**config.mk**
```make
export PLATFORM = asap7
export DESIGN_NAME = edp_md_seq_flat
export DESIGN_NICKNAME = d
export VERILOG_FILES = /design/src/rtl/edp_md_seq_if.sv /design/src/rtl/edp_md_seq.sv /design/src/flat_wrapper.sv
export SDC_FILE = /design/constraint.sdc
export NUM_CORES = 1
export LEC_CHECK = 0
export BUFFER_PORTS_ARGS = -buffer_cell BUFx2_ASAP7_75t_R
export CAP_MARGIN = 40
export CORE_MARGIN = 1
export CORE_UTILIZATION = 50
export CORNER = BC
export CTS_BUF_LIST = BUFx8_ASAP7_75t_R
export CTS_CLUSTER_DIAMETER = 5
export DETAILED_ROUTE_END_ITERATION = 10
export PLACE_DENSITY = 0.86
export SLEW_MARGIN = 20
export SYNTH_ARGS = -nofsm -noshare
export SYNTH_HDL_FRONTEND = slang
export SYNTH_SLANG_ARGS = --single-unit
```
**constraint.sdc**
```tcl
# times in ps, capacitances in fF
create_clock -name eboxClk -period 325 [get_ports eboxClk]
set_input_delay 48.75 -clock eboxClk [delete_from_list [all_inputs] [get_ports eboxClk]]
set_output_delay 48.75 -clock eboxClk [all_outputs]
set_load 10 [all_outputs]
```
**src/rtl/edp_md_seq_if.sv**
```systemverilog
// rtl/edp_md_seq_if.sv - control bundle between EBOX microcode and the MUL/DIV step sequencer
//
// Purpose: groups the request, data-path status and data-path control lines of
// edp_md_seq so they can be passed as one port.
// Signals:
//   start, opDiv, nSteps, abort   request side (microcode -> sequencer)
//   mq35, adSign                  data-path status (EDP -> sequencer)
//   brLoad, adOp, arLoad, arxLoad,
//   mqSel, quoBit                 data-path controls (sequencer -> EDP)
//   busy, done, divOvf            status (sequencer -> microcode)
// Modports: master = microcode/EDP side, slave = sequencer.

interface edp_md_seq_if #(
  parameter int CW = 7
);
  logic          start;
  logic          opDiv;
  logic [CW-1:0] nSteps;
  logic          abort;
  logic          mq35;
  logic          adSign;
  logic          brLoad;
  logic [1:0]    adOp;
  logic          arLoad;
  logic          arxLoad;
  logic [1:0]    mqSel;
  logic          quoBit;
  logic          busy;
  logic          done;
  logic          divOvf;

  modport master (
    output start, opDiv, nSteps, abort, mq35, adSign,
    input  brLoad, adOp, arLoad, arxLoad, mqSel, quoBit, busy, done, divOvf
  );

  modport slave (
    input  start, opDiv, nSteps, abort, mq35, adSign,
    output brLoad, adOp, arLoad, arxLoad, mqSel, quoBit, busy, done, divOvf
  );
endinterface

```
**src/rtl/edp_md_seq.sv**
```systemverilog
// rtl/edp_md_seq.sv - Booth multiply / non-restoring divide step sequencer for the EBOX data path
//
// Purpose: while a MUL/DIV runs, owns the AD function, AR/ARX loads and MQ
// shift mode, stepping a programmable number of times, then returns the EDP
// to microcode (busy low).
// Ports:
//   eboxClk     EBOX clock, rising edge
//   eboxResetN  asynchronous active-low reset
//   bus         edp_md_seq_if.slave (request, EDP status, EDP controls, status)

module edp_md_seq #(
  parameter int MAX_STEPS = 36,
  parameter int CW        = 7
) (
  input  logic        eboxClk,
  input  logic        eboxResetN,
  edp_md_seq_if.slave bus
);

  localparam logic [1:0] AD_PASS = 2'b00;
  localparam logic [1:0] AD_ADD  = 2'b01;
  localparam logic [1:0] AD_SUB  = 2'b10;
  localparam logic [1:0] MQ_SHL  = 2'b01;
  localparam logic [1:0] MQ_SHR  = 2'b10;
  localparam logic [1:0] MQ_HOLD = 2'b11;
  localparam logic [CW-1:0] MAX_C = CW'(MAX_STEPS);

  typedef enum logic [2:0] {
    S_IDLE, S_SETUP, S_STEP, S_FIXUP, S_DONE
  } state_t;

  state_t        state_q, state_d;
  logic [CW-1:0] cnt_q, cnt_d;
  logic [CW-1:0] steps_q, steps_d;
  logic          op_div_q, op_div_d;
  // MUL: previous multiplier bit (Booth pair). DIV: previous step's AD sign.
  logic          q_prev_q, q_prev_d;
  logic          div_ovf_q, div_ovf_d;

  logic       br_load, ar_load, arx_load, quo_bit, busy, done;
  logic [1:0] ad_op, mq_sel;

  always_ff @(posedge eboxClk or negedge eboxResetN) begin
    if (!eboxResetN) begin
      state_q   <= S_IDLE;
      cnt_q     <= '0;
      steps_q   <= '0;
      op_div_q  <= 1'b0;
      q_prev_q  <= 1'b0;
      div_ovf_q <= 1'b0;
    end else begin
      state_q   <= state_d;
      cnt_q     <= cnt_d;
      steps_q   <= steps_d;
      op_div_q  <= op_div_d;
      q_prev_q  <= q_prev_d;
      div_ovf_q <= div_ovf_d;
    end
  end

  always_comb begin
    state_d   = state_q;
    cnt_d     = cnt_q;
    steps_d   = steps_q;
    op_div_d  = op_div_q;
    q_prev_d  = q_prev_q;
    div_ovf_d = div_ovf_q;
    br_load   = 1'b0;
    ar_load   = 1'b0;
    arx_load  = 1'b0;
    quo_bit   = 1'b0;
    busy      = 1'b0;
    done      = 1'b0;
    ad_op     = AD_PASS;
    mq_sel    = MQ_HOLD;

    case (state_q)
      S_IDLE: begin
        if (bus.start && !bus.abort) begin
          op_div_d  = bus.opDiv;
          steps_d   = (bus.nSteps > MAX_C) ? MAX_C : bus.nSteps;
          div_ovf_d = 1'b0;
          state_d   = (bus.nSteps == '0) ? S_DONE : S_SETUP;
        end
      end
      S_SETUP: begin
        busy     = 1'b1;
        br_load  = 1'b1;
        q_prev_d = 1'b0;
        cnt_d    = steps_q;
        state_d  = S_STEP;
      end
      S_STEP: begin
        busy     = 1'b1;
        ar_load  = 1'b1;
        arx_load = 1'b1;
        cnt_d    = cnt_q - 1'b1;
        if (op_div_q) begin
          mq_sel   = MQ_SHL;
          // q_prev_q is cleared in SETUP, so the first step naturally subtracts.
          ad_op    = q_prev_q ? AD_ADD : AD_SUB;
          quo_bit  = ~bus.adSign;
          q_prev_d = bus.adSign;
          // First step still counting from the full load: positive result means overflow.
          if ((cnt_q == steps_q) && !bus.adSign) begin
            div_ovf_d = 1'b1;
            state_d   = S_DONE;
          end else if (cnt_q == 1) begin
            state_d = S_FIXUP;
          end
        end else begin
          mq_sel = MQ_SHR;
          case ({bus.mq35, q_prev_q})
            2'b10:   ad_op = AD_SUB;
            2'b01:   ad_op = AD_ADD;
            default: ad_op = AD_PASS;
          endcase
          q_prev_d = bus.mq35;
          if (cnt_q == 1) state_d = S_DONE;
        end
      end
      S_FIXUP: begin
        busy = 1'b1;
        // Negative final remainder is restored by adding the divisor back.
        if (q_prev_q) begin
          ad_op   = AD_ADD;
          ar_load = 1'b1;
        end
        state_d = S_DONE;
      end
      S_DONE: begin
        busy    = 1'b1;
        done    = 1'b1;
        state_d = S_IDLE;
      end
      default: state_d = S_IDLE;
    endcase

    // Cancel: drop every load and the done pulse this cycle, keep the overflow flag.
    if ((state_q != S_IDLE) && bus.abort) begin
      state_d   = S_IDLE;
      div_ovf_d = div_ovf_q;
      br_load   = 1'b0;
      ar_load   = 1'b0;
      arx_load  = 1'b0;
      quo_bit   = 1'b0;
      done      = 1'b0;
      ad_op     = AD_PASS;
      mq_sel    = MQ_HOLD;
    end
  end

  assign bus.brLoad  = br_load;
  assign bus.adOp    = ad_op;
  assign bus.arLoad  = ar_load;
  assign bus.arxLoad = arx_load;
  assign bus.mqSel   = mq_sel;
  assign bus.quoBit  = quo_bit;
  assign bus.busy    = busy;
  assign bus.done    = done;
  assign bus.divOvf  = div_ovf_q;

endmodule

```
**src/flat_wrapper.sv**
```systemverilog
// flat-port wrapper written by rule: the top's interface ports become plain ports
module edp_md_seq_flat 
#(
  parameter int MAX_STEPS = 36,
  parameter int CW        = 7
)
  (eboxClk, eboxResetN, bus_start, bus_opDiv, bus_nSteps, bus_abort, bus_mq35, bus_adSign, bus_brLoad, bus_adOp, bus_arLoad, bus_arxLoad, bus_mqSel, bus_quoBit, bus_busy, bus_done, bus_divOvf);
  edp_md_seq_if #(.CW(CW)) bus_i ();
  input  logic eboxClk;
  input  logic eboxResetN;
  input wire logic [$bits(bus_i.start)-1:0] bus_start;
  input wire logic [$bits(bus_i.opDiv)-1:0] bus_opDiv;
  input wire logic [$bits(bus_i.nSteps)-1:0] bus_nSteps;
  input wire logic [$bits(bus_i.abort)-1:0] bus_abort;
  input wire logic [$bits(bus_i.mq35)-1:0] bus_mq35;
  input wire logic [$bits(bus_i.adSign)-1:0] bus_adSign;
  output wire logic [$bits(bus_i.brLoad)-1:0] bus_brLoad;
  output wire logic [$bits(bus_i.adOp)-1:0] bus_adOp;
  output wire logic [$bits(bus_i.arLoad)-1:0] bus_arLoad;
  output wire logic [$bits(bus_i.arxLoad)-1:0] bus_arxLoad;
  output wire logic [$bits(bus_i.mqSel)-1:0] bus_mqSel;
  output wire logic [$bits(bus_i.quoBit)-1:0] bus_quoBit;
  output wire logic [$bits(bus_i.busy)-1:0] bus_busy;
  output wire logic [$bits(bus_i.done)-1:0] bus_done;
  output wire logic [$bits(bus_i.divOvf)-1:0] bus_divOvf;
  assign bus_i.start = bus_start;
  assign bus_i.opDiv = bus_opDiv;
  assign bus_i.nSteps = bus_nSteps;
  assign bus_i.abort = bus_abort;
  assign bus_i.mq35 = bus_mq35;
  assign bus_i.adSign = bus_adSign;
  assign bus_brLoad = bus_i.brLoad;
  assign bus_adOp = bus_i.adOp;
  assign bus_arLoad = bus_i.arLoad;
  assign bus_arxLoad = bus_i.arxLoad;
  assign bus_mqSel = bus_i.mqSel;
  assign bus_quoBit = bus_i.quoBit;
  assign bus_busy = bus_i.busy;
  assign bus_done = bus_i.done;
  assign bus_divOvf = bus_i.divOvf;
  edp_md_seq #(.MAX_STEPS(MAX_STEPS), .CW(CW)) u_core (.eboxClk(eboxClk), .eboxResetN(eboxResetN), .bus(bus_i));
endmodule
```
**asap7_excerpts/config.mk**
```make
# Excerpt of asap7/config.mk
# The design's config.mk overrides what is set with ?=.
export DONT_USE_CELLS          = *x1p*_ASAP7* *xp*_ASAP7*
export DONT_USE_CELLS          += SDF* ICG*
export IO_PLACER_H             ?= M4
export IO_PLACER_V             ?= M5
export PLACE_DENSITY ?= 0.60
export MIN_ROUTING_LAYER       ?= M2
export MIN_CLK_ROUTING_LAYER   ?= M4
export MAX_ROUTING_LAYER       ?= M7
```
**asap7_excerpts/tech.lef**
```lef
# Excerpt of asap7/lef/asap7_tech_1x_201209.lef
LAYER M2
  TYPE ROUTING ;
  DIRECTION HORIZONTAL ;
  WIDTH 0.018 ;
  PITCH 0.045 0.036 ;
END M2
LAYER M3
  TYPE ROUTING ;
  DIRECTION VERTICAL ;
  PITCH 0.036 ;
  WIDTH 0.018 ;
END M3
LAYER M4
  TYPE ROUTING ;
  DIRECTION HORIZONTAL ;
  PITCH 0.048 ;
  WIDTH 0.024 ;
END M4
LAYER M5
  TYPE ROUTING ;
  DIRECTION VERTICAL ;
  PITCH 0.048 ;
  WIDTH 0.024 ;
END M5
LAYER M6
  TYPE ROUTING ;
  DIRECTION HORIZONTAL ;
  PITCH 0.064 ;
  WIDTH 0.032 ;
END M6
LAYER M7
  TYPE ROUTING ;
  DIRECTION VERTICAL ;
  PITCH 0.064 ;
  WIDTH 0.032 ;
  TYPE ROUTING ;
  DIRECTION VERTICAL ;
END M7
# Excerpt of asap7/lef/asap7sc7p5t_28_R_1x_220121a.lef
SITE asap7sc7p5t
  CLASS CORE ;
  SIZE 0.054 BY 0.270 ;
END asap7sc7p5t
```
**asap7_excerpts/setRC.tcl**
```tcl
# Excerpt of asap7/setRC.tcl
# Resistance in kohm and capacitance in fF, per um of wire. Final timing uses extracted values instead.
set_layer_rc -layer M2 -resistance 4.62311E-02 -capacitance 1.84542E-01
set_layer_rc -layer M3 -resistance 3.63251E-02 -capacitance 1.53955E-01
set_layer_rc -layer M4 -resistance 2.03083E-02 -capacitance 1.89434E-01
set_layer_rc -layer M5 -resistance 1.93005E-02 -capacitance 1.71593E-01
set_layer_rc -layer M6 -resistance 1.18619E-02 -capacitance 1.76146E-01
set_layer_rc -layer M7 -resistance 1.25311E-02 -capacitance 1.47030E-01
set_wire_rc -signal -resistance 3.23151E-02 -capacitance 1.73323E-01
set_wire_rc -clock -resistance 5.13971E-02 -capacitance 1.44549E-01
```
**asap7_excerpts/cells.lib**
```liberty
/* An excerpt, not the whole library; the values are those that the flow read. Cells: for some kinds
   of gate, the type with the most instances after synthesis of run 1. Some cells of the worst setup
   path after synthesis of run 1 are included. Some of that path's arcs have their delay table, in
   full. The other tables are samples, cut to their first index points. All files have the units and
   conditions of the first. Other cells, attributes and tables are omitted. */
/* asap7/lib/NLDM/asap7sc7p5t_AO_RVT_FF_nldm_211120.lib.gz */
library (asap7sc7p5t_AO_RVT_FF_nldm_211120) {
  delay_model : table_lookup;
  capacitive_load_unit (1,ff);
  leakage_power_unit : "1pW";
  time_unit : "1ps";
  voltage_unit : "1V";
  input_threshold_pct_fall : 50;
  input_threshold_pct_rise : 50;
  nom_temperature : 0;
  nom_voltage : 0.77;
  output_threshold_pct_fall : 50;
  output_threshold_pct_rise : 50;
  slew_lower_threshold_pct_fall : 10;
  slew_lower_threshold_pct_rise : 10;
  slew_upper_threshold_pct_fall : 90;
  slew_upper_threshold_pct_rise : 90;
  operating_conditions (PVT_0P77V_0C) {
    process : 1;
    temperature : 0;
    voltage : 0.77;
  }
  cell (AO21x1_ASAP7_75t_R) {
    area : 0.08748;
    leakage_power () {
      value : 82.0151;
    }
    pin (Y) {
      direction : output;
      function : "(A1 * A2) + (B)";
    }
    pin (A1) {
      direction : input;
      capacitance : 0.620008;
      rise_capacitance : 0.620008;
      fall_capacitance : 0.611597;
    }
    pin (A2) {
      direction : input;
      capacitance : 0.634173;
      rise_capacitance : 0.634173;
      fall_capacitance : 0.634001;
    }
    pin (B) {
      direction : input;
      capacitance : 0.634463;
      rise_capacitance : 0.626818;
      fall_capacitance : 0.634463;
    }
  }
}
/* asap7/lib/NLDM/asap7sc7p5t_INVBUF_RVT_FF_nldm_220122.lib.gz */
library (asap7sc7p5t_INVBUF_RVT_FF_nldm_211120) {
  lu_table_template (delay_template_7x7_x1) {
    variable_1 : input_net_transition;
    variable_2 : total_output_net_capacitance;
  }
  cell (BUFx2_ASAP7_75t_R) {
    area : 0.0729;
    pin (Y) {
      direction : output;
      function : "A";
      timing () {
        related_pin : "A";
        timing_sense : positive_unate;
        timing_type : combinational;
        cell_fall (delay_template_7x7_x1) {
          index_1 ("5, 10, 20, 40, 80, 160, 320");
          index_2 ("1.44, 2.88, 5.76, 11.52, 23.04, 46.08, 92.16");
          values ( \
            "13.3951, 15.6055, 19.421, 26.363, 39.8217, 66.6058, 120.096", \
            "15.033, 17.2451, 21.0313, 27.9712, 41.4448, 68.2199, 121.71", \
            "18.1586, 20.3794, 24.1683, 31.066, 44.5322, 71.325, 124.821", \
            "22.9131, 25.2633, 29.1814, 36.1697, 49.6531, 76.4239, 129.922", \
            "29.5341, 32.0679, 36.0939, 43.2757, 56.7233, 83.4518, 136.725", \
            "38.7051, 41.5085, 45.8997, 53.2235, 66.7106, 93.3994, 146.873", \
            "51.8613, 55.0698, 59.9474, 67.7138, 81.4166, 108.192, 161.789" \
          );
        }
      }
    }
    pin (A) {
      direction : input;
      capacitance : 0.577042;
      rise_capacitance : 0.577042;
      fall_capacitance : 0.576706;
    }
  }
  cell (INVx1_ASAP7_75t_R) {
    area : 0.04374;
    leakage_power () {
      value : 32.6162;
    }
    pin (Y) {
      direction : output;
      function : "!A";
    }
    pin (A) {
      direction : input;
      capacitance : 0.683716;
      rise_capacitance : 0.683678;
      fall_capacitance : 0.683716;
    }
  }
}
/* asap7/lib/NLDM/asap7sc7p5t_OA_RVT_FF_nldm_211120.lib.gz */
library (asap7sc7p5t_OA_RVT_FF_nldm_211120) {
  cell (OA21x2_ASAP7_75t_R) {
    area : 0.10206;
    leakage_power () {
      value : 118.393;
    }
    pin (Y) {
      direction : output;
      function : "(A1 * B) + (A2 * B)";
    }
    pin (A1) {
      direction : input;
      capacitance : 0.618357;
      rise_capacitance : 0.61012;
      fall_capacitance : 0.618357;
    }
    pin (A2) {
      direction : input;
      capacitance : 0.64849;
      rise_capacitance : 0.64849;
      fall_capacitance : 0.648421;
    }
    pin (B) {
      direction : input;
      capacitance : 0.636321;
      rise_capacitance : 0.636321;
      fall_capacitance : 0.629252;
    }
  }
}
/* asap7/lib/NLDM/asap7sc7p5t_SIMPLE_RVT_FF_nldm_211120.lib.gz */
library (asap7sc7p5t_SIMPLE_RVT_FF_nldm_250407) {
  lu_table_template (delay_template_7x7) {
    variable_1 : input_net_transition;
    variable_2 : total_output_net_capacitance;
  }
  cell (OR3x1_ASAP7_75t_R) {
    area : 0.08748;
    cell_leakage_power : 72.8067;
    leakage_power () {
      value : 72.8067;
    }
    pin (Y) {
      direction : output;
      function : "(A) + (B) + (C)";
    }
    pin (A) {
      direction : input;
      capacitance : 0.653695;
      rise_capacitance : 0.653695;
      fall_capacitance : 0.652467;
    }
    pin (B) {
      direction : input;
      capacitance : 0.613187;
      rise_capacitance : 0.60146;
      fall_capacitance : 0.613187;
    }
    pin (C) {
      direction : input;
      capacitance : 0.646268;
      rise_capacitance : 0.633163;
      fall_capacitance : 0.646268;
    }
  }
  cell (OR4x1_ASAP7_75t_R) {
    area : 0.10206;
    pin (Y) {
      direction : output;
      function : "(A) + (B) + (C) + (D)";
      timing () {
        related_pin : "C";
        timing_sense : positive_unate;
        timing_type : combinational;
        cell_fall (delay_template_7x7) {
          index_1 ("5, 10, 20, 40, 80, 160, 320");
          index_2 ("0.72, 1.44, 2.88, 5.76, 11.52, 23.04, 46.08");
          values ( \
            "25.011, 27.8934, 32.5978, 40.5182, 54.6336, 81.568, 134.871", \
            "25.9044, 28.7735, 33.4832, 41.4054, 55.5268, 82.4623, 135.765", \
            "27.6714, 30.5369, 35.2469, 43.1719, 57.2928, 84.2386, 137.544", \
            "30.6466, 33.6204, 38.3894, 46.3987, 60.5524, 87.5018, 140.802", \
            "35.292, 38.3431, 43.2666, 51.441, 65.8672, 92.9728, 146.29", \
            "43.4682, 46.7068, 51.8352, 60.2463, 74.8031, 102.075, 155.58", \
            "58.0273, 61.5575, 67.1063, 75.9418, 90.8791, 118.162, 171.656" \
          );
        }
      }
    }
    pin (A) {
      direction : input;
      capacitance : 0.65693;
      rise_capacitance : 0.65693;
      fall_capacitance : 0.65538;
    }
    pin (B) {
      direction : input;
      capacitance : 0.613645;
      rise_capacitance : 0.602144;
      fall_capacitance : 0.613645;
    }
    pin (C) {
      direction : input;
      capacitance : 0.612334;
      rise_capacitance : 0.599666;
      fall_capacitance : 0.612334;
    }
    pin (D) {
      direction : input;
      capacitance : 0.630443;
      rise_capacitance : 0.61667;
      fall_capacitance : 0.630443;
    }
  }
}
/* asap7/lib/NLDM/asap7sc7p5t_SEQ_RVT_FF_nldm_220123.lib */
library (asap7sc7p5t_SEQ_RVT_FF_nldm_220123) {
  lu_table_template (delay_template_7x7) {
    variable_1 : input_net_transition;
    variable_2 : total_output_net_capacitance;
  }
  power_lut_template (passive_power_template_7x1) {
    variable_1 : input_transition_time;
  }
  cell (DFFASRHQNx1_ASAP7_75t_R) {
    area : 0.37908;
    leakage_power () {
      value : 190.671;
    }
    pin (QN) {
      direction : output;
      function : "IQN";
      timing () {
        related_pin : "CLK";
        timing_sense : non_unate;
        timing_type : rising_edge;
        cell_rise (delay_template_7x7) {
          index_1 ("5, 10, 20, 40, 80, 160, 320");
          index_2 ("0.72, 1.44, 2.88, 5.76, 11.52, 23.04, 46.08");
          values ( \
            "36.9439, 40.4758, 46.3054, 55.9834, 72.4464, 103.23, 163.707", \
            "38.459, 42.001, 47.8334, 57.5094, 74.0094, 104.727, 165.441", \
            "41.1668, 44.7092, 50.5411, 60.2201, 76.7139, 107.432, 168.159", \
            "45.1073, 48.6359, 54.4694, 64.1477, 80.6348, 111.372, 172.001", \
            "50.24, 53.786, 59.6159, 69.2883, 85.7843, 116.456, 177.253", \
            "56.9003, 60.432, 66.263, 75.9417, 92.3965, 123.158, 183.723", \
            "64.9872, 68.507, 74.3301, 83.9773, 100.474, 131.281, 191.669" \
          );
        }
      }
    }
    pin (CLK) {
      direction : input;
      capacitance : 0.503152;
      rise_capacitance : 0.503152;
      fall_capacitance : 0.502958;
      internal_power () {
        when : "(!D * !RESETN * !SETN * !QN)";
        rise_power (passive_power_template_7x1) {
          index_1 ("5, 10");
          values ( \
            "0.3345, 0.32966" \
          );
        }
      }
    }
    pin (D) {
      direction : input;
      capacitance : 0.623429;
      rise_capacitance : 0.623429;
      fall_capacitance : 0.620511;
    }
    pin (RESETN) {
      direction : input;
      capacitance : 0.802909;
      rise_capacitance : 0.802909;
      fall_capacitance : 0.800303;
    }
    pin (SETN) {
      direction : input;
      capacitance : 1.16446;
      rise_capacitance : 1.16211;
      fall_capacitance : 1.16446;
    }
    ff (IQN,IQNN) {
      clear : "!SETN";
      clocked_on : "CLK";
      next_state : "!D";
      preset : "!RESETN";
    }
  }
}
```
### Cells and area after synthesis of run 1, for the excerpt's cell types

Cells by type
* INVx1: count 28, area 1.225 sq um
* DFFASRHQNx1: count 19, area 7.203 sq um
* AO21x1: count 14, area 1.225 sq um
* OA21x2: count 8, area 0.816 sq um
* OR3x1: count 8, area 0.700 sq um
* OR4x1: count 3, area 0.306 sq um
* BUFx2: count 2, area 0.146 sq um
* types not in the excerpt (28): count 58, area 6.867 sq um
* total: count 140, area 18.487 sq um

### Slew, load and delay along the worst setup path after synthesis of run 1

OpenSTA, ideal clock, no wires.

* path kind: register to output
* clock arrival at the launching flip-flop: 0.0 ps

Arc by arc
* DFFASRHQNx1: arc CLK to QN, edges rise to rise, slew at the input 0.0 ps, fanout 7, output load 5.40 fF, arc delay 53.2 ps
* INVx1: arc A to Y, edges rise to fall, slew at the input 41.8 ps, fanout 5, output load 4.00 fF, arc delay 22.3 ps
* OR4x1: arc C to Y, edges fall to fall, slew at the input 28.2 ps, fanout 4, output load 2.46 fF, arc delay 35.2 ps
* OR2x2: arc B to Y, edges fall to fall, slew at the input 19.3 ps, fanout 1, output load 0.58 fF, arc delay 19.1 ps
* BUFx2: arc A to Y, edges fall to fall, slew at the input 6.5 ps, fanout 3, output load 12.34 fF, arc delay 27.8 ps
* NOR2x1: arc B to Y, edges fall to rise, slew at the input 33.1 ps, fanout 1, output load 10.00 fF, arc delay 39.0 ps

* arrival: 196.5 ps
* required time: 276.2 ps
* path slack: 79.7 ps

==> impl_metrics.tcl, run 1 <==
set metrics [dict create \
    status "finished, final reports clean" \
    slew_headroom_pct 81.5 \
    gp_congestion 0.525 \
    cp_common_cell "INVx1" \
    fp-row-count 22 \
    slowest_stage "DFFASRHQNx1" \
    finalWorstSetupSlack_ps 57.1 \
    routed_via_density 6.34 \
    drv_slew 0 \
    clock-sinks 19 \
    dpl.cell_count 221 \
    numCtsBuffers 3 \
    area_growth_pct 21.1 \
    p_per_area_mw_per_mm2 19100 \
    clk_pin_slew_ps 12 \
    io_buffers 24 \
    netlist_instances 140 \
    core_um2 35.9 \
    yosys.area.top_type_share_pct 39.0 \
    fin_nets 196 \
    drt_iter0_drc 39 \
    n_antenna_cell 0 \
    wl_um 369 \
    synth.area.top_cells "DFFASRHQNx1 39%, AO21x1 6.6%, INVx1 6.6%, OA21x2 4.4%, AO22x1 4.3%" \
    hpwl_um 297 \
    dr.pass1.iters 2 \
    dpl_cell_area_um2 21.8 \
    tritoncts "built" \
    synth_ff_type "DFFASRHQNx1" \
    worstRegToRegCells 5 \
    stdcell_area_um2 22.4 \
    place_ws_ps 96.5 \
    worstPathRequired_ps 276 \
    clock_latency_ps 34 \
    min_period_ps 268 \
    cts.repair.resized 0 \
    worst_slew_pin_slew_ps 59.3 \
    r2r-start "u_core.state_q[1]" \
    die_w_um 8.08 \
    wire_per_inst_um 1.64 \
    maxCapViolCount 0 \
    end_kind "output pin" \
    initial_core_util_pct 51.5 \
    async_reset_ff_share_pct 100 \
    post-route-period-util_pct 82.4 \
    grt_util_all_layers_pct 7.13 \
    report.final.hold_viol_count 0 \
    tns_ps 0 \
    drive_above_1_share_pct 30.4 \
    synth.distinct_cells 35 \
    grt_first_pass_wirelength_um 604 \
    rr_endpoint "u_core.cnt_q[0]" \
    grt.overflow.total 0 \
    holdWs_ps 21.8 \
    drc 0 \
    vias 1427 \
    die_h_um 8.08 \
    cts_setup_buffers 0 \
    ant_nets 0 \
    netlist_area_um2 18.5 \
    mostFrequentLayoutCells "28 x INVx1, 24 x BUFx2, 19 x DFFASRHQNx1, 19 x TIEHIx1, 14 x AO21x1" \
    crit_type "flip-flop to output pin" \
    avgSynthCellArea_um2 0.132 \
    critPathBufInv 3 \
    ys_seq_elements 19 \
    critPathArrivalTime_ps 219 \
    slowest_delay_ps 60 \
    ir_drop_mv 5.42 \
    path_max_fanout 7 \
    path_cells "INVx1, OR4x1, INVx1, OA211x2, BUFx2" \
    finalClockSkew_ps 1.37 \
    clockBufferDepth 2 \
    pin_count 25 \
    final_common_cell "INVx1" \
    clock.fmax_mhz 3730 \
    grt_max_degree 20 \
    synth-seq-area-share_pct 39.0 \
    synth_top_cell_by_area "DFFASRHQNx1" \
    rsz0062_at_grt "false" \
    startpoint_type "flip-flop" \
    htreeDepth 1 \
    hp-class "input port to async pin" \
    die_area_um2 65.3 \
    synth_warnings 1 \
    ctsHoldBuffers 0 \
    path_delay_family "buffers and inverters" \
    ff2ff_setup_slack_ps 115 \
    grt_pass1_vias 1363 \
    final_cells 225 \
    p_leak_nw 11.1 \
    finalSetupViolations 0 \
    root_buffer "BUFx8" \
]
-- how the worst max path moves through the flow --
stage,from,end,slack [ps],cells past startpoint
after floorplan,u_core.state_q[2],bus_quoBit,80,5
after global routing,u_core.state_q[2],bus_adOp[1],53,5
after CTS,u_core.state_q[2],bus_adOp[1],59,5
after detailed placement,u_core.state_q[2],bus_adOp[1],97,5
final,u_core.state_q[2],bus_adOp[1],57,5
after global placement,u_core.state_q[2],bus_adOp[1],103,5
-- metal layers --
metal | vias up | wire length (um) | part of all wire [%] | global-route usage [%]
M3 | 106 | 202 | 55 | 16.5
M2 | 766 | 117 | 32 | 13.7
M4 | 18 | 33 | 8.9 | 1.38
M6 | 0 | 0 | 0 | 0
M1 | 537 | - | - | -
M5 | 0 | 14 | 3.8 | 2.71
M7 | - | 0 | 0 | 0
-- layout make-up --
type | instances | area [um2]
fillers | 197 | 13.5
multi-input cells | 87 | 9.52
flip-flops and latches | 19 | 7.20
repair buffers | 24 | 1.75
well taps | 44 | 1.28
inverters | 28 | 1.22
tie cells | 19 | 0.831
clock buffers | 3 | 0.525
clock inverters | 1 | 0.0583
-- synth_stat cells (2+ instances only) --
cell type / n
AOI22x1: 2
OR2x2: 2
INVx1: 28
OA21x2: 8
DFFASRHQNx1: 19
OR3x1: 8
AND3x1: 7
AO32x1: 2
BUFx2: 2
AO221x1: 2
AOI21x1: 3
NAND2x1: 4
NOR2x1: 4
XOR2x2: 4
AND2x2: 5
OR4x1: 3
AO22x1: 6
AO21x1: 14
-- sequential cells by signal (all words and copies together), names as in the netlist --
| signal | count |
|---|---|
| u_core.op_div_q | 1 |
| u_core.bus.divOvf | 1 |
| u_core.q_prev_q | 1 |
| u_core.cnt_q | 7 |
| u_core.steps_q | 6 |
| u_core.state_q | 3 |
-- cells by family (layout without fill, tap and decap cells) --
kind of cell | after synthesis | count (layout) | synth area share (%)
xor gates and xnor gates | 6 | 6 | 5.28
other | 1 | 19 | 0.237
and+or+nand+nor | 39 | 39 | 20.4
buffers and inverters | 33 | 56 | 9.31
AOI/OAI and AO/OA | 42 | 42 | 25.8
DFF | 19 | 19 | 39.0
-- where the power goes --
group / internal [mW] / leakage, nW / switching (mW) / total (mW)
Sequential: 0.112 / 2.10 / 0.0425 / 0.155
Combinational: 0.100 / 8.54 / 0.0998 / 0.200
Clock: 0.0429 / 0.489 / 0.0301 / 0.0730
-- stage by stage --
stage	power, mW	utilization (%)
after global placement	0.349	60.7
after CTS	0.427	62.3
after global routing	0.439	62.3
final	0.428	62.3
after floorplan	0.333	-
after detailed placement	0.354	60.7
Note: power is estimated with default switching activity, not from simulation.
==> inputs of run 2 (changes only) <==
Clock period 325 ps to 247 ps, I/O delays scaled along.
==> run 2 against run 1 <==
Critical path depth decreased by 1. Clock power is 32% higher. Sequential share of layout area fell by 0.25 points. Clock skew grew 0.44 ps.
==> impl_metrics.tcl, run 2 (same netlist as run 1, synthesis figures left out) <==
set metrics [dict create \
    min_period_ps 233 \
    clockBufferDepth 2 \
    root_buffer "BUFx8" \
    grt_pass1_vias 1411 \
    place_ws_ps 49.6 \
    maxCapViolCount 0 \
    r2r-start "u_core.state_q[1]" \
    ctsHoldBuffers 0 \
    die_h_um 8.08 \
    utilization_pct 62.8 \
    cts.repair.resized 0 \
    io_buffers 24 \
    drt_iter0_drc 52 \
    clock-sinks 19 \
    numCtsBuffers 3 \
    wl_um 349 \
    die_area_um2 65.3 \
    ant_nets 0 \
    wire_per_inst_um 1.54 \
    grt_first_pass_wirelength_um 588 \
    crit_type "flip-flop to output pin" \
    vias 1410 \
    initial_core_util_pct 51.5 \
    cts_setup_buffers 0 \
    worstPathRequired_ps 210 \
    drv_slew 0 \
    p_leak_nw 11.4 \
    fin_nets 198 \
    tritoncts "built" \
    fp-row-count 22 \
    pin_count 25 \
    dr.pass1.iters 2 \
    rsz0062_at_grt "false" \
    finalSetupViolations 0 \
    grt_util_all_layers_pct 6.87 \
    worstRegToRegCells 5 \
    reg.largest.list "u_core.cnt_q x7, u_core.steps_q x6, u_core.state_q x3" \
    tns_ps 0 \
    clock_latency_ps 34 \
    status "finished, final reports clean" \
    hp-class "input port to async pin" \
    finalClockSkew_ps 1.81 \
    rr_endpoint "u_core.cnt_q[0]" \
    clk_pin_slew_ps 12 \
    routed_via_density 6.21 \
    worst_slew_pin_slew_ps 59.0 \
    grt_max_degree 20 \
    slew_headroom_pct 81.6 \
    die_w_um 8.08 \
    area_growth_pct 22.1 \
    htreeDepth 1 \
    top_register "u_core.cnt_q" \
    m4_length_um 27 \
    path_max_fanout 6 \
    startpoint_type "flip-flop" \
    crit_start "u_core.state_q[1]" \
    ff2ff_setup_slack_ps 44 \
    mostFrequentLayoutCells "28 x INVx1, 24 x BUFx2, 19 x DFFASRHQNx1, 19 x TIEHIx1, 14 x AO21x1" \
    dr_wl_m3_um 183 \
    gp_congestion 0.514 \
    endpoint "bus_adOp[1]" \
    end_kind "output pin" \
    p_per_area_mw_per_mm2 25000 \
    core_um2 35.9 \
    hpwl_um 287 \
    final_common_cell "INVx1" \
    post-route-period-util_pct 94.2 \
    largest_reg_flops 7 \
    ir_drop_mv 6.97 \
    grt.overflow.total 0 \
    routed.top_layer "M5" \
    critPathArrivalTime_ps 196 \
    drive_above_1_share_pct 31.1 \
    n_antenna_cell 0 \
    drt-m2-wl_um 120 \
    report.final.hold_viol_count 0 \
    drc 0 \
    clock.fmax_mhz 4300 \
    finalWorstSetupSlack_ps 14.4 \
]
==> run 2: cell count changes in the layout (fill, tap and decap cells not counted) <==
cell	before	now
BUFx3	0	2
==> run 2: worst min-delay path by stage <==
stage                      start           endpoint  slack, ps
4_1_cts               eboxResetN    u_core.cnt_q[2]         11
3_5_place_dp   u_core.bus.divOvf  u_core.bus.divOvf         39
3_3_place_gp   u_core.bus.divOvf  u_core.bus.divOvf         39
5_1_grt               eboxResetN    u_core.cnt_q[3]         12
6_report              eboxResetN    u_core.cnt_q[2]         10
2_1_floorplan         eboxResetN  u_core.bus.divOvf         20
==> run 2: per-stage QoR <==
stage | power (mW) | hold slack (ps) | std cells | instance area (um2)
final | 0.564 | 9.97 | 227 | 22.6
after global routing | 0.579 | 12.1 | 227 | 22.6
after CTS | 0.563 | 11.0 | 227 | 22.6
after detailed placement | 0.467 | 39.2 | 223 | 22.0
after global placement | 0.463 | 38.5 | 223 | 22.0
after floorplan | 0.439 | 20.1 | 158 | 19.3
==> run 2: critical path, cell delays in order (launching register included) <==
cell and delay, ps:
DFFASRHQNx1 60, OR4x1 39, INVx1 14, OA211x2 21
BUFx2 26
==> run 2: routing by layer <==
layer | track usage (%) | vias up
M4 | 1.76 | 23
M7 | 0 | -
M6 | 0 | 0
M2 | 14.0 | 768
M5 | 3.37 | 0
M1 | - | 542
M3 | 14.4 | 77
==> run 2: final cells by class <==
type                            instances  area (um2)
Sequential cell                        19        7.20
Timing Repair Buffer                   26        1.92
Tie cell                               19       0.831
Inverter                               28        1.22
Clock buffer                            3       0.525
Multi-Input combinational cell         87        9.52
Tap cell                               44        1.28
Fill cell                             186        13.4
Clock inverter                          1      0.0583
==> run 2: power breakdown <==
part / switching (mW) / leakage, nW / total (mW) / internal, mW
logic: 0.131 / 8.78 / 0.266 / 0.134
clock network: 0.0402 / 0.489 / 0.0966 / 0.0564
registers: 0.0535 / 2.10 / 0.201 / 0.148
